--- config.mk ---
export PLATFORM = asap7
export DESIGN_NAME = alu_share_arb
export DESIGN_NICKNAME = d
export VERILOG_FILES = /design/src/rtl/alu_arb_pkg.sv /design/src/rtl/rr_arb2.sv /design/src/rtl/alu_share_arb.sv
export SDC_FILE = /design/constraint.sdc
export NUM_CORES = 1
export LEC_CHECK = 0
export BUFFER_PORTS_ARGS = -buffer_cell BUFx4_ASAP7_75t_R
export CORE_UTILIZATION = 53
export CORNER = BC
export CTS_CLUSTER_SIZE = 10
export DETAILED_ROUTE_END_ITERATION = 6
export GPL_ROUTABILITY_DRIVEN = 0
export PLACE_DENSITY = 0.93
export SLEW_MARGIN = 15
export SYNTH_ARGS = -nofsm -noshare
export SYNTH_HDL_FRONTEND = slang
export SYNTH_HIERARCHICAL = 1
export SYNTH_MINIMUM_KEEP_SIZE = 0
export SYNTH_SLANG_ARGS = --single-unit
--- constraint.sdc ---
# times in ps, capacitances in fF
create_clock -name Clk -period 380 [get_ports Clk]
set_input_delay 38 -clock Clk [delete_from_list [all_inputs] [get_ports Clk]]
set_output_delay 38 -clock Clk [all_outputs]
set_load 2 [all_outputs]
--- src/rtl/alu_arb_pkg.sv ---
`default_nettype none
// ============================================================================
//  Module      : alu_arb_pkg
//  Description : Shared types and default widths for the two-client ALU
//                sharing controller (FSM states, owner encoding).
//  Revision    : 1.0 - initial release
// ============================================================================
package alu_arb_pkg;

    localparam int WIDTH_DEF  = 32;
    localparam int ALUC_W_DEF = 2;
    localparam int CNT_W_DEF  = 16;

    // Controller states; explicit 2-bit encoding
    typedef enum logic [1:0] {
        ST_IDLE = 2'd0,
        ST_EXEC = 2'd1,
        ST_RESP = 2'd2
    } state_t;

    // Client identity, used for the owner register and the round-robin pointer
    typedef enum logic {
        OWN_A = 1'b0,
        OWN_B = 1'b1
    } owner_t;

endpackage : alu_arb_pkg
`default_nettype wire

--- src/rtl/rr_arb2.sv ---
`default_nettype none
// ============================================================================
//  Module      : rr_arb2
//  Description : Combinational two-way round-robin picker. When both clients
//                request, the one not granted last wins.
//  Revision    : 1.0 - initial release
// ============================================================================
module rr_arb2
    import alu_arb_pkg::*;
(
    input  logic   valid_a,
    input  logic   valid_b,
    input  owner_t last,
    output logic   grant_a,
    output logic   grant_b,
    output owner_t winner
);

    // A wins when alone or when B was served last; B symmetrically
    always_comb begin
        grant_a = valid_a & (~valid_b | (last == OWN_B));
        grant_b = valid_b & (~valid_a | (last == OWN_A));
        winner  = grant_b ? OWN_B : OWN_A;
    end

endmodule : rr_arb2
`default_nettype wire

--- src/rtl/alu_share_arb.sv ---
`default_nettype none
// ============================================================================
//  Module      : alu_share_arb
//  Description : Shares one ALU between two clients. Round-robin arbitration
//                in IDLE, one EXEC cycle to capture the ALU result, then a
//                valid/ready response to the owning client.
//  Revision    : 1.0 - initial release
// ============================================================================
module alu_share_arb
    import alu_arb_pkg::*;
#(
    parameter int WIDTH  = WIDTH_DEF,
    parameter int ALUC_W = ALUC_W_DEF,
    parameter int CNT_W  = CNT_W_DEF
)(
    input  logic              Clk,
    input  logic              Clrn,
    input  logic              req_valid_a,
    input  logic              req_valid_b,
    output logic              req_ready_a,
    output logic              req_ready_b,
    input  logic [WIDTH-1:0]  req_x_a,
    input  logic [WIDTH-1:0]  req_y_a,
    input  logic [WIDTH-1:0]  req_x_b,
    input  logic [WIDTH-1:0]  req_y_b,
    input  logic [ALUC_W-1:0] req_aluc_a,
    input  logic [ALUC_W-1:0] req_aluc_b,
    output logic              rsp_valid_a,
    output logic              rsp_valid_b,
    input  logic              rsp_ready_a,
    input  logic              rsp_ready_b,
    output logic [WIDTH-1:0]  rsp_r,
    output logic              rsp_z,
    output logic [WIDTH-1:0]  alu_x,
    output logic [WIDTH-1:0]  alu_y,
    output logic [ALUC_W-1:0] alu_aluc,
    input  logic [WIDTH-1:0]  alu_r,
    input  logic              alu_z,
    output logic              busy,
    output logic [CNT_W-1:0]  ops_done
);

    state_t              r_state;
    state_t              w_state_nxt;
    owner_t              r_last;
    owner_t              r_owner;
    logic [WIDTH-1:0]    r_x;
    logic [WIDTH-1:0]    r_y;
    logic [ALUC_W-1:0]   r_aluc;
    logic [WIDTH-1:0]    r_res;
    logic                r_zero;
    logic [CNT_W-1:0]    r_ops;

    logic                w_grant_a;
    logic                w_grant_b;
    owner_t              w_winner;
    logic                w_req_take;
    logic                w_rsp_take;

    rr_arb2 u_rr_arb2 (
        .valid_a (req_valid_a),
        .valid_b (req_valid_b),
        .last    (r_last),
        .grant_a (w_grant_a),
        .grant_b (w_grant_b),
        .winner  (w_winner)
    );

    // Next-state and handshake outputs; ready/valid are forced low in reset
    always_comb begin
        w_state_nxt = r_state;
        w_req_take  = 1'b0;
        w_rsp_take  = 1'b0;
        req_ready_a = 1'b0;
        req_ready_b = 1'b0;
        rsp_valid_a = 1'b0;
        rsp_valid_b = 1'b0;
        case (r_state)
            ST_IDLE: begin
                req_ready_a = Clrn & w_grant_a;
                req_ready_b = Clrn & w_grant_b;
                if (w_grant_a | w_grant_b) begin
                    w_req_take  = 1'b1;
                    w_state_nxt = ST_EXEC;
                end
            end
            ST_EXEC: begin
                w_state_nxt = ST_RESP;
            end
            ST_RESP: begin
                rsp_valid_a = Clrn & (r_owner == OWN_A);
                rsp_valid_b = Clrn & (r_owner == OWN_B);
                // Only the owner's ready counts; the other client is ignored
                w_rsp_take  = (r_owner == OWN_A) ? rsp_ready_a : rsp_ready_b;
                if (w_rsp_take) begin
                    w_state_nxt = ST_IDLE;
                end
            end
            default: begin
                w_state_nxt = ST_IDLE;
            end
        endcase
    end

    // State register
    always_ff @(posedge Clk) begin
        if (!Clrn) begin
            r_state <= ST_IDLE;
        end else begin
            r_state <= w_state_nxt;
        end
    end

    // Operand/result capture, round-robin pointer and completion counter
    always_ff @(posedge Clk) begin
        if (!Clrn) begin
            r_last  <= OWN_B;
            r_owner <= OWN_A;
            r_x     <= '0;
            r_y     <= '0;
            r_aluc  <= '0;
            r_res   <= '0;
            r_zero  <= 1'b0;
            r_ops   <= '0;
        end else begin
            if (w_req_take) begin
                r_owner <= w_winner;
                r_x     <= (w_winner == OWN_B) ? req_x_b    : req_x_a;
                r_y     <= (w_winner == OWN_B) ? req_y_b    : req_y_a;
                r_aluc  <= (w_winner == OWN_B) ? req_aluc_b : req_aluc_a;
            end
            if (r_state == ST_EXEC) begin
                r_res  <= alu_r;
                r_zero <= alu_z;
            end
            if (w_rsp_take) begin
                r_last <= r_owner;
                r_ops  <= r_ops + CNT_W'(1);
            end
        end
    end

    assign alu_x    = r_x;
    assign alu_y    = r_y;
    assign alu_aluc = r_aluc;
    assign rsp_r    = r_res;
    assign rsp_z    = r_zero;
    assign busy     = (r_state != ST_IDLE);
    assign ops_done = r_ops;

endmodule : alu_share_arb
`default_nettype wire

--- asap7_excerpts/config.mk ---
# Some lines of asap7/config.mk
# A value set with ?= is a default, which the design's own settings replace.
export DONT_USE_CELLS          = *x1p*_ASAP7* *xp*_ASAP7*
export DONT_USE_CELLS          += SDF* ICG*
export IO_PLACER_H             ?= M4
export IO_PLACER_V             ?= M5
export MIN_ROUTING_LAYER       ?= M2
export MIN_CLK_ROUTING_LAYER   ?= M4
export MAX_ROUTING_LAYER       ?= M7
--- asap7_excerpts/tech.lef ---
# Some lines of asap7/lef/asap7_tech_1x_201209.lef
LAYER M1
  TYPE ROUTING ;
  DIRECTION VERTICAL ;
  PITCH 0.036 ;
  WIDTH 0.018 ;
END M1
LAYER M2
  TYPE ROUTING ;
  DIRECTION HORIZONTAL ;
  WIDTH 0.018 ;
  PITCH 0.045 0.036 ;
END M2
LAYER M3
  TYPE ROUTING ;
  DIRECTION VERTICAL ;
  PITCH 0.036 ;
  WIDTH 0.018 ;
END M3
LAYER M4
  TYPE ROUTING ;
  DIRECTION HORIZONTAL ;
  PITCH 0.048 ;
  WIDTH 0.024 ;
END M4
LAYER M5
  TYPE ROUTING ;
  DIRECTION VERTICAL ;
  PITCH 0.048 ;
  WIDTH 0.024 ;
END M5
LAYER M6
  TYPE ROUTING ;
  DIRECTION HORIZONTAL ;
  PITCH 0.064 ;
  WIDTH 0.032 ;
END M6
LAYER M7
  TYPE ROUTING ;
  DIRECTION VERTICAL ;
  PITCH 0.064 ;
  WIDTH 0.032 ;
  TYPE ROUTING ;
  DIRECTION VERTICAL ;
END M7
# Some lines of asap7/lef/asap7sc7p5t_28_R_1x_220121a.lef
SITE asap7sc7p5t
  CLASS CORE ;
  SIZE 0.054 BY 0.270 ;
END asap7sc7p5t
--- asap7_excerpts/setRC.tcl ---
# Some lines of asap7/setRC.tcl
# kohm/um and fF/um, for estimates until the routed wires are extracted.
set_layer_rc -layer M2 -resistance 4.62311E-02 -capacitance 1.84542E-01
set_layer_rc -layer M3 -resistance 3.63251E-02 -capacitance 1.53955E-01
set_layer_rc -layer M4 -resistance 2.03083E-02 -capacitance 1.89434E-01
set_layer_rc -layer M5 -resistance 1.93005E-02 -capacitance 1.71593E-01
set_layer_rc -layer M6 -resistance 1.18619E-02 -capacitance 1.76146E-01
set_layer_rc -layer M7 -resistance 1.25311E-02 -capacitance 1.47030E-01
set_wire_rc -signal -resistance 3.23151E-02 -capacitance 1.73323E-01
set_wire_rc -clock -resistance 5.13971E-02 -capacitance 1.44549E-01
--- asap7_excerpts/cells.lib ---
/* Parts of the Liberty data used for synthesis and timing (excerpt, values as in the source).
   Cells: for some kinds of gate, the type with the most instances after synthesis (run 1). It also
   covers part of the worst setup path after layout (run 1). Some of that path's arcs have their
   delay table, in full. Further tables are examples, with their first few index points only. Units
   and nominal conditions, the same in each file, are given once. Everything else is left out. */
/* asap7/lib/NLDM/asap7sc7p5t_AO_RVT_FF_nldm_211120.lib.gz */
library (asap7sc7p5t_AO_RVT_FF_nldm_211120) {
  delay_model : table_lookup;
  capacitive_load_unit (1,ff);
  leakage_power_unit : "1pW";
  time_unit : "1ps";
  voltage_unit : "1V";
  nom_temperature : 0;
  nom_voltage : 0.77;
  operating_conditions (PVT_0P77V_0C) {
    process : 1;
    temperature : 0;
    voltage : 0.77;
  }
  cell (AO21x1_ASAP7_75t_R) {
    area : 0.08748;
    leakage_power () {
      value : 82.0151;
    }
    pin (Y) {
      direction : output;
      function : "(A1 * A2) + (B)";
    }
    pin (A1) {
      direction : input;
      capacitance : 0.620008;
    }
    pin (A2) {
      direction : input;
      capacitance : 0.634173;
    }
    pin (B) {
      direction : input;
      capacitance : 0.634463;
    }
  }
}
/* asap7/lib/NLDM/asap7sc7p5t_INVBUF_RVT_FF_nldm_220122.lib.gz */
library (asap7sc7p5t_INVBUF_RVT_FF_nldm_211120) {
  lu_table_template (delay_template_7x7_x1) {
    variable_1 : input_net_transition;
    variable_2 : total_output_net_capacitance;
  }
  cell (BUFx4_ASAP7_75t_R) {
    area : 0.10206;
    pin (Y) {
      direction : output;
      function : "A";
      timing () {
        related_pin : "A";
        timing_sense : positive_unate;
        timing_type : combinational;
        cell_rise (delay_template_7x7_x1) {
          index_1 ("5, 10, 20, 40, 80, 160, 320");
          index_2 ("2.88, 5.76, 11.52, 23.04, 46.08, 92.16, 184.32");
          values ( \
            "17.9418, 20.6091, 25.1072, 33.219, 48.7811, 79.6383, 141.174", \
            "19.4929, 22.2241, 26.7628, 34.855, 50.4022, 81.2992, 142.764", \
            "22.6094, 25.2545, 29.7397, 37.8495, 53.421, 84.278, 145.832", \
            "27.7883, 30.476, 35.002, 43.107, 58.6292, 89.4103, 150.934", \
            "34.7753, 37.6131, 42.2646, 50.5174, 65.9695, 96.7845, 158.318", \
            "43.6238, 46.7362, 51.6279, 59.911, 75.4447, 106.239, 167.872", \
            "54.4614, 57.9455, 63.2893, 71.9323, 87.4687, 118.128, 179.494" \
          );
        }
      }
    }
    pin (A) {
      direction : input;
      capacitance : 0.581966;
    }
  }
  cell (INVx1_ASAP7_75t_R) {
    area : 0.04374;
    leakage_power () {
      value : 32.6162;
    }
    pin (Y) {
      direction : output;
      function : "!A";
    }
    pin (A) {
      direction : input;
      capacitance : 0.683716;
    }
  }
}
/* asap7/lib/NLDM/asap7sc7p5t_OA_RVT_FF_nldm_211120.lib.gz */
library (asap7sc7p5t_OA_RVT_FF_nldm_211120) {
  power_lut_template (power_template_7x7_x1) {
    variable_1 : input_transition_time;
    variable_2 : total_output_net_capacitance;
  }
  cell (OA211x2_ASAP7_75t_R) {
    area : 0.11664;
    leakage_power () {
      value : 109.87;
    }
    pin (Y) {
      direction : output;
      function : "(A1 * B * C) + (A2 * B * C)";
      internal_power () {
        related_pin : "C";
        when : "(!A1 * A2 * B)";
        rise_power (power_template_7x7_x1) {
          index_1 ("5, 10, 20");
          index_2 ("1.44, 2.88");
          values ( \
            "0.241871, 0.248194", \
            "0.239628, 0.245737", \
            "0.236844, 0.242005" \
          );
        }
      }
    }
    pin (A1) {
      direction : input;
      capacitance : 0.541166;
    }
    pin (A2) {
      direction : input;
      capacitance : 0.570419;
    }
    pin (B) {
      direction : input;
      capacitance : 0.437017;
    }
    pin (C) {
      direction : input;
      capacitance : 0.447261;
    }
  }
}
/* asap7/lib/NLDM/asap7sc7p5t_SIMPLE_RVT_FF_nldm_211120.lib.gz */
library (asap7sc7p5t_SIMPLE_RVT_FF_nldm_250407) {
  cell (NAND2x1_ASAP7_75t_R) {
    area : 0.08748;
    cell_leakage_power : 73.0228;
    leakage_power () {
      value : 73.0228;
    }
    pin (Y) {
      direction : output;
      function : "(!A) + (!B)";
    }
    pin (A) {
      direction : input;
      capacitance : 1.07898;
    }
    pin (B) {
      direction : input;
      capacitance : 1.08055;
    }
  }
}
/* asap7/lib/NLDM/asap7sc7p5t_SEQ_RVT_FF_nldm_220123.lib */
library (asap7sc7p5t_SEQ_RVT_FF_nldm_220123) {
  lu_table_template (delay_template_7x7) {
    variable_1 : input_net_transition;
    variable_2 : total_output_net_capacitance;
  }
  power_lut_template (passive_power_template_7x1) {
    variable_1 : input_transition_time;
  }
  cell (DFFHQNx1_ASAP7_75t_R) {
    area : 0.2916;
    leakage_power () {
      value : 150.698;
    }
    pin (QN) {
      direction : output;
      function : "IQN";
      timing () {
        related_pin : "CLK";
        timing_sense : non_unate;
        timing_type : rising_edge;
        cell_fall (delay_template_7x7) {
          index_1 ("5, 10, 20, 40, 80, 160, 320");
          index_2 ("0.72, 1.44, 2.88, 5.76, 11.52, 23.04, 46.08");
          values ( \
            "32.221, 35.789, 41.5655, 50.4255, 65.2031, 92.4605, 145.878", \
            "33.746, 37.3171, 43.095, 51.954, 66.7169, 93.9906, 147.409", \
            "36.461, 40.0331, 45.8049, 54.6668, 69.46, 96.7046, 150.123", \
            "40.3932, 43.9543, 49.7248, 58.5865, 73.3693, 100.627, 154.045", \
            "45.564, 49.1282, 54.8955, 63.7651, 78.5317, 105.809, 159.231", \
            "52.3004, 55.8437, 61.6145, 70.4879, 85.2735, 112.537, 165.966", \
            "60.604, 64.1543, 69.9242, 78.7897, 93.5819, 120.861, 174.31" \
          );
        }
      }
    }
    pin (CLK) {
      direction : input;
      capacitance : 0.52201;
      internal_power () {
        when : "(!D * !QN)";
        fall_power (passive_power_template_7x1) {
          index_1 ("5, 10, 20");
          values ( \
            "0.729938, 0.724046, 0.718802" \
          );
        }
      }
    }
    pin (D) {
      direction : input;
      capacitance : 0.62135;
    }
    ff (IQN,IQNN) {
      clocked_on : "CLK";
      next_state : "!D";
    }
  }
}
* Yosys cells after proc, flatten, opt, wreduce, memory -nomap -nowiden
Cells that the tools add are included.
** Operators by class
- Equality and inequality tests :: 4
- Add/sub/neg operators :: 1
- Reductions and logical operators :: 3
- Bitwise gates (word level) :: 13
- Mux-type cells :: 15
** Operators with widths (count)
- 32-bit 2-to-1 mux :: 2
- 16-bit by 1-bit adder with 16-bit output, second input constant :: 1
- 1-bit 2-to-1 mux :: 9
- 1-bit bitwise AND :: 6
- 2-bit 2-to-1 mux :: 3
- 2-bit one-hot mux with 3 select lines :: 1
- 2-bit inequality test, second input constant :: 2
- 1-bit NOT :: 4
- 1-bit bitwise OR :: 3
- 2-bit by 1-bit equality test with 1-bit output, second input constant :: 1
- 2-bit equality test, second input constant :: 1
- 2-bit logical NOT :: 1
- 2-bit AND reduction :: 1
- 2-bit nonzero test :: 1
** Word-level totals
- Word-level logic and storage cells :: 45
- Flip-flop bits (word level) :: 119
- Output and inout bits :: 120

* Depth between registers and ports, before layout
Gate-level depths: netlist (run 1).
- Depth after elaboration :: 6
- Depth in mapped cells :: 8
- Mapped depth without buffers :: 6

* By module
Netlist (run 1), hierarchy kept.
** By module, submodules not included
- alu_share_arb :: instances 1, sequential area each 34.700 um2, cells each 701, area each 84.622 um2
- rr_arb2 :: instances 1, sequential area each 0.000 um2, cells each 4, area each 0.350 um2

* Worst setup path after synthesis (run 1)
Ideal clock, no wire load.
- Path kind :: reg-to-reg
- Start point :: register r_last
- End point :: register r_y[10], in the netlist alu_y[10]
- Library setup time :: 10.1 ps
- Stages on the path, launching flop included :: 9
- Slack :: 193.0 ps
- Data arrival time :: 176.9 ps
- Buffers on the path :: 3
- Required time :: 369.9 ps
- Cells stage by stage :: DFFHQNx1 -> INVx1 -> AOI21x1 -> BUFx2 -> BUFx2 -> BUFx2 -> AND2x2 -> AO21x1 -> OA211x2
** Between the ends
- Elaborated cells between the ends (all ways) :: 10
- Those cells by class :: mux: 4; bitwise: 6
** RTL lines
- from (decl) :: line alu_share_arb.sv:45 : owner_t r_last;
- from (signal assigned) :: line alu_share_arb.sv:137 : r_last <= r_owner;
- 1-bit NOT :: line rr_arb2.sv:22 : grant_b = valid_b & (~valid_a | (last == OWN_A));
- 1-bit bitwise OR :: line rr_arb2.sv:22
- 1-bit bitwise AND :: line rr_arb2.sv:22
- named net w_grant_b :: line alu_share_arb.sv:55 : logic w_grant_b;
- 1-bit 2-to-1 mux :: line rr_arb2.sv:23 : winner = grant_b ? OWN_B : OWN_A;
- named net w_winner :: line alu_share_arb.sv:56 : owner_t w_winner;
- 32-bit 2-to-1 mux :: line alu_share_arb.sv:129 : r_y <= (w_winner == OWN_B) ? req_y_b : req_y_a;
- to (signal assigned) :: line alu_share_arb.sv:129
- to (decl) :: line alu_share_arb.sv:48 : logic [WIDTH-1:0] r_y;
The timed path passes the listed nets, and every way through them passes these cells.
A chain may end at the register's enable or synchronous reset.

* Final worst setup path (run 1)
- Start point :: register r_state[1]
- End point :: output port rsp_valid_a
** Between the ends
- Word-level cells in the longest chain between the ends :: 2
** RTL lines
- from (decl) :: line alu_share_arb.sv:43 : state_t r_state;
- from (signal assigned) :: line alu_share_arb.sv:110 : r_state <= w_state_nxt;
- 2-bit equality test :: line alu_share_arb.sv:78 : case (r_state)
- 1-bit 2-to-1 mux :: line alu_share_arb.sv:78
- to (decl) :: line alu_share_arb.sv:28 : output logic rsp_valid_a,
Every way passes these cells.

* Use of the excerpt's cells after synthesis (run 1)
** Cells by type
- INVx1 :: count 124, area of all instances 5.424 um2
- DFFHQNx1 :: count 119, area of all instances 34.700 um2
- AO21x1 :: count 103, area of all instances 9.010 um2
- OA211x2 :: count 101, area of all instances 11.781 um2
- NAND2x1 :: count 73, area of all instances 6.386 um2
- types not in the excerpt (23) :: count 185, area of all instances 17.671 um2
- all cells :: count 705, area of all instances 84.972 um2

* Slew, load and delay along the final worst setup path (run 1)
Extracted parasitics: loads include the wires, and delays are computed at the effective capacitance, not at the whole load.
** Launch
- Path kind :: reg-to-output
- Launch clock arrival :: 59.7 ps
** Arcs
- DFFHQNx1 :: timing arc CLK to QN, edge in and out rise to fall, input wire delay 0.0 ps, input slew 10.3 ps, fanout 2, output load 2.96 fF, cell delay 43.3 ps
- BUFx3 :: timing arc A to Y, edge in and out fall to fall, input wire delay 0.2 ps, input slew 25.5 ps, fanout 37, output load 28.49 fF, cell delay 37.2 ps
- INVx1 :: timing arc A to Y, edge in and out fall to rise, input wire delay 3.0 ps, input slew 56.4 ps, fanout 2, output load 1.77 fF, cell delay 19.1 ps
- AND2x2 :: timing arc A to Y, edge in and out rise to rise, input wire delay 0.1 ps, input slew 23.8 ps, fanout 4, output load 3.00 fF, cell delay 20.5 ps
- AND3x1 :: timing arc C to Y, edge in and out rise to rise, input wire delay 0.3 ps, input slew 14.0 ps, fanout 1, output load 0.79 fF, cell delay 18.5 ps
- BUFx4 :: timing arc A to Y, edge in and out rise to rise, input wire delay 0.1 ps, input slew 11.7 ps, fanout 1, output load 2.36 fF, cell delay 19.4 ps
** At the end point
- Data arrival time :: 221.7 ps
- Required time :: 342.0 ps
- Slack :: 120.3 ps

==> impl_metrics.py, run 1 <==
metrics = {
    "global_route": {
        "grt_util_all_layers_pct": 12.0,
        "grt_pass1_wl_mm": 3.29,
        "grt-ovfl-total": 0,
        "grt_pass1_vias": 6787,
        "grt_start_max_net_pins": 123,
    },
    "placement": {
        "dpl_cell_area_um2": 113,
        "place_ws_ps": 127,
        "dp_hpwl_mm": 1.56,
        "io_buffer_count": 290,
    },
    "timing": {
        "report.final.slew_viol_count": 0,
        "fin_skew_ps": 3.31,
        "finalWorstSetupSlack_ps": 120,
        "grt_setup_unrepaired": "false",
        "period_needed_ps": 260,
        "hold_viol": 0,
        "finalCritPeriodShare_pct": 68.3,
        "setup_viol": 0,
        "max_clock_freq_mhz": 3850,
        "slew_headroom_pct": 24.5,
        "tns_ps": 0,
        "worstMarginPinSlew_ps": 242,
        "whs_ps": 3.58,
    },
    "routing": {
        "routedWlPerCell_um": 1.97,
        "num_vias": 7098,
        "remaining_drc_errors": 0,
        "postRouteWirelength_mm": 2.15,
        "viasPerCell": 6.52,
        "firstDrtPassIters": 4,
        "antenna_left": 0,
        "drt_iter0_markers": 227,
    },
    "logic_synthesis": {
        "synth_cells": 705,
        "synthFlopType": "DFFHQNx1",
        "synth_area_um2": 85.0,
        "ys_seq_elements": 119,
        "avgSynthCellArea_um2": 0.121,
        "ys_warn_count": 33,
        "ys_seq_area_share_pct": 40.8,
        "postSynth.asyncResetShare_pct": 0,
        "synth_cell_types": 28,
        "synth_fp_nets": 876,
    },
    "finish": {
        "nFillCells": 712,
        "design_area_um2": 120,
        "regArea_um2": 34.7,
        "utilization_pct": 76.5,
        "n_antenna_cell": 0,
        "multi_input_area_um2": 39.5,
        "layout.nets": 1155,
        "area_delta_synth_final_pct": 40.8,
        "final_layout_size_suffix_gt1_share_pct": 54.3,
    },
    "critical_path": {
        "cpPeakStageDelay_ps": 43,
        "cp-end-kind": "primary output",
        "arrival_ps": 222,
        "worst_ep_required_time_ps": 342,
        "path_max_fanout": 37,
        "slowest_stage": "DFFHQNx1",
        "crit_path_cell_trace": "BUFx3, INVx1, AND2x2, AND3x1, BUFx4",
        "critPathLaunchType": "flop",
        "critical_path_class": "reg -> out",
    },
    "floorplan": {
        "die_w_um": 14.7,
        "core_area_um2": 156,
        "start_util_pct": 54.4,
        "ioPinCount": 291,
        "die_area_um2": 215,
        "rows": 46,
        "die_h_um": 14.7,
    },
    "clock_tree": {
        "cts-root-buf": "BUFx4",
        "tritoncts": "done",
        "htreeDepth": 4,
        "cts_resized": 0,
        "cts_buffers": 17,
        "clock-sinks": 119,
        "cts_buffer_depth": 2,
        "clk_latency_ps": 60,
        "clk_pin_slew_ps": 11,
    },
    "power": {
        "total_leakage_power_uw": 0.0788,
        "powerDensity_nw_per_um2": 14800,
        "ir_drop_uv": 4600,
    },
    "flow_run": {
        "maxCapViolCount": 0,
    },
    "min_path": {
        "hold_class": "in -> reg",
    },
    "status": {
        "outcome": "finished clean",
    },
}
-- cells in the mapped netlist (5+ instances only) --
cell type / instances / area share, %
BUFx6f: 10 / 1.7
OR3x1: 8 / 0.82
DFFHQNx1: 119 / 41
OA211x2: 101 / 14
BUFx2: 38 / 3.3
OAI21x1: 9 / 1.2
INVx1: 124 / 6.4
BUFx4f: 6 / 0.82
AO21x1: 103 / 11
OR4x1: 7 / 0.84
AND3x1: 7 / 0.72
AND2x2: 71 / 7.3
OA21x2: 5 / 0.60
NAND2x1: 73 / 7.5
AND3x2: 5 / 0.60
-- routing by layer --
layer  vias up  GRT usage (%)  wire length, um
M1        2867              -                -
M3         542           21.2              937
M7           -              0                0
M5           0           7.53              203
M2        3510           24.3              685
M4         179           6.87              320
M6           0              0                0
-- through the flow --
step	std cells	power (uW)
floorplan	705	1010
global placement	1038	1190
detailed placement	1038	1190
CTS	1070	1770
global route	1089	1810
finish	1089	1770
-- cell type report --
type	count	area share [%]
clock buffer	28	4.36
timing repair buffer	316	26.5
inverter	125	4.58
clock inverter	4	0.244
tap	92	2.24
multi-input combinational	405	33.0
sequential	119	29.0
-- worst paths after layout --
kind                            depth (start not counted)  slack (ps)     endpoint   startpoint
worst max-delay path                                    5         120  rsp_valid_a   r_state[1]
worst min-delay path                                    2           4    rsp_r[14]    alu_r[14]
worst min register to register                          2          49  ops_done[3]  ops_done[3]
worst max register to register                          7         121    alu_x[23]       r_last
-- where the power goes --
group | leakage, uW | internal, uW | switching (uW)
Combinational | 0.0545 | 327 | 233
Clock | 0.00508 | 381 | 199
Sequential | 0.0192 | 586 | 43.5
Total | 0.0788 | 1290 | 476
-- sequential cells by signal, indices dropped and copies added, names as in the netlist --
| signal | flops |
|---|---|
| r_state | 2 |
| ops_done | 16 |
| alu_aluc | 2 |
| r_owner | 1 |
| r_last | 1 |
| rsp_r | 32 |
| alu_x | 32 |
| alu_y | 32 |
| rsp_z | 1 |
-- cell families (layout without fill, tap and decap cells) --
logic type	count (synthesis)	in the layout	share of synthesized area, %
buffers and inverters	181	473	12.7
AO/OA/AOI/OAI	219	219	26.4
flip-flops	119	119	40.8
XOR/XNOR	4	4	0.772
AND/OR/NAND/NOR	182	182	19.3
-- what timing repair did --
item / CTS / global route
setup buffers: 0 / 0
hold endpoints to repair: 0 / 19
hold buffers: 0 / 19
-- placed cells by master, fill, tap and decap left out --
master	count
BUFx4	291
INVx1	124
DFFHQNx1	119
AO21x1	102
OA211x2	101
NAND2x1	73
AND2x2	71
BUFx2	22
BUFx10	16
OAI21x1	9
OR3x1	8
AND3x1	7
OR4x1	7
BUFx12	6
OA21x2	5
AND3x2	5
BUFx3	5
INVx3	4
OR2x2	3
XNOR2x2	3
AND4x1	2
OR5x1	2
BUFx4f	2
BUFx6f	2
NAND2x2	1
AO21x2	1
OR3x2	1
NOR3x1	1
XNOR2x1	1
AND2x4	1
INVx2	1
AOI21x1	1
-- critical path, delay by kind of cell, from the launching register on --
family | cells | cell delay (ps)
flops | 1 | 43
simple gates | 2 | 39
buf+inv | 3 | 76
Note: power is estimated with default switching activity, not from simulation.
==> run 2, diff against run 1 <==
Settings changed: ABC_AREA set to 1, CORE_UTILIZATION 53 to 50, PLACE_DENSITY 0.93 to 0.89.
Clock period 380 ps to 240 ps, I/O delays scaled along.
==> run 2 against run 1 <==
Routed wire length rose by 7.0%. Die area up 8.3%. Via count up 7.2%. Worst hold slack hardly changed. Global-route usage up 0.18 points. Combinational power rose by 33%. Highest routed layer unchanged.
==> impl_metrics.py, run 2 <==
metrics = {
    "clock_tree": {
        "clock-sinks": 119,
        "clk_pin_slew_ps": 11,
        "cts_resized": 0,
        "cts_buffers": 17,
        "cts_buffer_depth": 2,
        "clk_latency_ps": 61,
        "htreeDepth": 4,
        "cts-root-buf": "BUFx4",
        "tritoncts": "done",
    },
    "critical_path": {
        "slowest_stage": "DFFHQNx1",
        "r2r_slack_ps": 40,
        "arrival_ps": 196,
        "crit_path_cell_trace": "INVx1, AOI21x1, BUFx3, AND3x1, BUFx4",
        "cpPeakStageDelay_ps": 36,
        "cp-end-kind": "primary output",
        "critPathLaunchType": "flop",
        "worst_ep_required_time_ps": 216,
        "path_max_fanout": 16,
        "critical_path_class": "reg -> out",
        "reg2regPathDepth": 7,
        "reg2reg_from": "r_last",
        "r2r-end": "alu_y[19]",
    },
    "timing": {
        "grt_setup_unrepaired": "false",
        "setup_viol": 0,
        "hold_viol": 0,
        "fin_skew_ps": 3.23,
        "finalCritPeriodShare_pct": 91.5,
        "period_needed_ps": 220,
        "slew_headroom_pct": 70.0,
        "tns_ps": 0,
        "worstMarginPinSlew_ps": 95.9,
        "report.final.slew_viol_count": 0,
        "max_clock_freq_mhz": 4560,
    },
    "finish": {
        "area_delta_synth_final_pct": 50.2,
        "n_antenna_cell": 0,
        "final_cell_mix": "BUFx4 (291), OA21x2 (202), INVx1 (125)",
        "finalNonFillerCells": 1217,
        "layout.nets": 1279,
        "final_common_cell": "BUFx4",
        "final_layout_size_suffix_gt1_share_pct": 66.2,
    },
    "logic_synthesis": {
        "ys_seq_area_share_pct": 39.5,
        "synth_fp_nets": 904,
        "yosysMostFrequentCell": "OA21x2",
        "synth_area_um2": 87.9,
        "synth_cells": 733,
        "ys_warn_count": 33,
        "synth_common_cells": "OA21x2 (202), INVx1 (125), DFFHQNx1 (119), AND2x2 (76), AO21x1 (72)",
        "synth_cell_types": 23,
        "avgSynthCellArea_um2": 0.120,
        "synth_top_area_share_pct": 39.5,
        "ys_seq_elements": 119,
        "postSynth.asyncResetShare_pct": 0,
        "synth_area_leaders": "DFFHQNx1 (39%), OA21x2 (23%), AND2x2 (7.6%)",
        "synthFlopType": "DFFHQNx1",
        "synth_top_area_cell": "DFFHQNx1",
    },
    "floorplan": {
        "die_w_um": 15.3,
        "rows": 48,
        "ioPinCount": 291,
        "die_area_um2": 233,
        "die_h_um": 15.3,
        "core_area_um2": 171,
        "start_util_pct": 51.3,
    },
    "routing": {
        "postRouteWirelength_mm": 2.30,
        "num_vias": 7606,
        "routedWlPerCell_um": 1.89,
        "antenna_left": 0,
        "drt_iter0_markers": 137,
        "wl_m3_mm": 1.08,
        "remaining_drc_errors": 0,
        "m4WireLength_um": 308,
        "viasPerCell": 6.25,
        "wl_m2_um": 722,
        "firstDrtPassIters": 5,
    },
    "min_path": {
        "min_from": "Clrn",
        "min_path_cells": 2,
        "hold_class": "in -> reg",
        "holdPathEnd": "r_state[0]",
    },
    "power": {
        "ir_drop_uv": 8560,
        "powerDensity_nw_per_um2": 20900,
        "total_leakage_power_uw": 0.0870,
    },
    "flow_run": {
        "maxCapViolCount": 0,
    },
    "global_route": {
        "grt-ovfl-total": 0,
        "grt_start_max_net_pins": 67,
        "grt_util_all_layers_pct": 12.2,
        "grt_pass1_vias": 7739,
        "grt_pass1_wl_mm": 3.63,
    },
    "status": {
        "outcome": "finished clean",
    },
    "placement": {
        "dpl.cell_count": 1084,
        "dp_hpwl_mm": 1.61,
        "io_buffer_count": 290,
    },
}
[run 2: cell count changes after synthesis, sizes merged, moves of 9 or more]
cell	delta
AO21	-31
OR3	-9
OA211	-101
OA21	+197
NOR2	+29
NAND2	-52
[run 2: critical path, delay by kind of cell, from the launching register on]
family	cells	cell delay [ps]
simple gates	1	21
buf+inv	3	57
compound gates	1	19
flops	1	36
[run 2: timing repair]
item	4_1_cts	5_1_grt
setup endpoints to repair	0	0
hold endpoints to repair	100	0
hold buffers	101	0
setup buffers	0	0
[run 2: logic make-up after synthesis]
kind of cell / Yosys count / synth area share [%]
AO/OA/AOI/OAI: 289 / 32.8
buffers and inverters: 183 / 11.7
flip-flops: 119 / 39.5
AND/OR/NAND/NOR: 142 / 15.9
[run 2: cell type report]
| type | instances | area [um^2] |
|---|---|---|
| multi-input cells | 431 | 42.9 |
| fillers | 715 | 39.5 |
| repair buffers | 406 | 38.7 |
| flip-flops and latches | 119 | 34.7 |
| clock buffers | 25 | 6.14 |
| inverters | 133 | 5.93 |
| well taps | 96 | 2.80 |
| clock inverters | 7 | 0.875 |
[run 2: worst max path at each step]
| stage | cells past startpoint | endpoint | from | slack (ps) |
|---|---|---|---|---|
| 2_1_floorplan | 8 | alu_aluc[0] | r_last | 61 |
| 3_3_place_gp | 7 | alu_x[4] | r_last | 46 |
| 3_5_place_dp | 7 | alu_y[13] | r_last | 44 |
| 4_1_cts | 5 | req_ready_b | r_last | 18 |
| 5_1_grt | 5 | req_ready_b | r_last | 11 |
| 6_report | 5 | req_ready_b | r_last | 20 |
[run 2: power by group]
group	total (uW)	switching, uW	internal (uW)
logic	742	297	444
registers	898	25.6	873
clock network	1110	359	755
[run 2: stage by stage]
stage                     hold WS [ps]  cell area [um^2]  power (uW)  worst slack (ps)  utilization [%]
after floorplan                   37.3              87.9        1360              61.3                -
final                             3.56               132        2750              20.5             77.0
after detailed placement          43.6               118        1620              43.9             68.6
after global placement            43.5               118        1620              45.8             68.6
after CTS                        0.493               132        2760              17.7             77.0
after global routing             0.752               132        2820              10.7             77.0
[run 2: metal layers]
metal	vias up	part of all wire (%)	GRT usage (%)
M7	-	0	0
M6	0	0	0
M5	0	8.1	5.88
M4	186	13	6.66
M3	525	47	24.3
M2	3812	31	23.2
M1	3083	-	-
==> run 3, diff against run 2 <==
Settings changed: CORE_UTILIZATION 50 to 54, PLACE_DENSITY 0.89 to 0.94, SKIP_CTS_REPAIR_TIMING set to 1, SKIP_LAST_GASP set to 1.
Clock period 240 ps to 270 ps, I/O delays scaled along.
==> run 3 against run 2 <==
Total power shrank 18%. Highest routed layer is now M6. Critical path depth increased by 2. Sequential cell count did not move. Setup slack better by 2.9 ps. Non-clock buffer count down 5. Critical endpoint is now alu_y[26]. Combinational power shrank 11%. Count of clock-buffer cells in the layout is 2 lower.
==> impl_metrics.py, run 3 (same netlist as run 2, synthesis figures left out) <==
metrics = {
    "clock_tree": {
        "clock-sinks": 119,
        "htreeDepth": 4,
        "tritoncts": "done",
        "cts-root-buf": "BUFx4",
        "cts_buffer_depth": 2,
        "clk_latency_ps": 61,
        "cts_buffers": 17,
        "clk_pin_slew_ps": 12,
    },
    "critical_path": {
        "worst_ep_required_time_ps": 325,
        "critical-path-top-delay-family": "buffers and inverters",
        "slowest_stage": "DFFHQNx1",
        "crit_path_cell_trace": "INVx1, AOI21x1, BUFx6f, INVx1, BUFx6f, AO21x1, OA21x2",
        "cp-end-kind": "flop",
        "critPathLaunchType": "flop",
        "reg2reg_from": "r_last",
        "cpPeakStageDelay_ps": 35,
        "path_buf_inv": 4,
        "arrival_ps": 301,
        "path_max_fanout": 69,
        "critical_path_class": "reg -> reg",
        "critPathLaunch": "r_last",
    },
    "finish": {
        "final_layout_size_suffix_gt1_share_pct": 66.0,
        "area_delta_synth_final_pct": 47.6,
        "layout.nets": 1274,
        "design_area_um2": 130,
        "n_antenna_cell": 0,
        "final_cell_mix": "BUFx4 (291), OA21x2 (202), INVx1 (125)",
        "final_common_cell": "BUFx4",
        "utilization_pct": 82.3,
    },
    "routing": {
        "m4WireLength_um": 338,
        "antenna_left": 0,
        "firstDrtPassIters": 4,
        "viasPerCell": 6.49,
        "postRouteWirelength_mm": 2.43,
        "remaining_drc_errors": 0,
        "routedWlPerCell_um": 2.01,
        "num_vias": 7840,
        "drt_iter0_markers": 167,
        "wl_m2_um": 720,
        "wl_m3_mm": 1.21,
    },
    "floorplan": {
        "die_w_um": 14.8,
        "start_util_pct": 55.8,
        "rows": 46,
        "ioPinCount": 291,
        "die_h_um": 14.8,
        "core_area_um2": 158,
        "die_area_um2": 218,
    },
    "timing": {
        "slew_headroom_pct": 52.7,
        "finalCritPeriodShare_pct": 91.3,
        "setup_viol": 0,
        "report.final.slew_viol_count": 0,
        "max_clock_freq_mhz": 4060,
        "period_needed_ps": 247,
        "tns_ps": 0,
        "hold_viol": 0,
        "grt_setup_unrepaired": "false",
        "worstMarginPinSlew_ps": 151,
        "finalWorstSetupSlack_ps": 23.4,
        "fin_skew_ps": 3.32,
        "whs_ps": 5.84,
    },
    "power": {
        "ir_drop_uv": 7370,
        "powerDensity_nw_per_um2": 17400,
        "total_leakage_power_uw": 0.0848,
    },
    "placement": {
        "dp_hpwl_mm": 1.61,
        "dpl_cell_area_um2": 117,
        "io_buffer_count": 290,
        "place_ws_ps": 49.3,
    },
    "min_path": {
        "min_from": "Clrn",
        "hold_class": "in -> reg",
    },
    "global_route": {
        "grt-ovfl-total": 0,
        "grt_pass1_vias": 6985,
        "grt_util_all_layers_pct": 11.9,
        "grt_start_max_net_pins": 70,
        "grt_pass1_wl_mm": 3.27,
    },
    "flow_run": {
        "maxCapViolCount": 0,
    },
    "status": {
        "outcome": "finished clean",
    },
}
run 3: per-stage QoR:
| stage | power (uW) | std cells |
|---|---|---|
| after global routing | 2310 | 1208 |
| after global placement | 1430 | 1075 |
| after detailed placement | 1440 | 1075 |
| after CTS | 2220 | 1107 |
| after floorplan | 1210 | 733 |
| final | 2260 | 1208 |
run 3: layout make-up:
type                       count  area [um^2]
timing repair buffer         401         38.1
inverter                     133         5.93
clock inverter                 9        0.729
clock buffer                  23         4.65
sequential                   119         34.7
tap                           92         2.68
multi-input combinational    431         42.9
fill                         621         27.9
run 3: path summary, 6_finish.rpt:
| kind | slack (ps) | depth (start not counted) | endpoint |
|---|---|---|---|
| hold / removal | 6 | 2 | ops_done[0] |
| setup / recovery | 23 | 7 | alu_y[26] |
| hold reg to reg | 46 | 1 | ops_done[3] |
| setup reg to reg | 23 | 7 | alu_y[26] |
run 3: layer usage:
layer | vias to the layer above | part of all wire, % | GRT usage (%)
M4 | 194 | 14 | 7.82
M7 | - | 0 | 0
M5 | 2 | 6.5 | 4.96
M3 | 616 | 50 | 23.3
M1 | 3074 | - | -
M6 | 0 | 0.041 | 0
M2 | 3954 | 30 | 22.3
run 3: power by group:
| group | internal [uW] | switching, uW | total [uW] |
|---|---|---|---|
| sequential | 776 | 23.4 | 800 |
| combinational | 393 | 269 | 662 |
| clock | 500 | 298 | 798 |
| total | 1670 | 590 | 2260 |
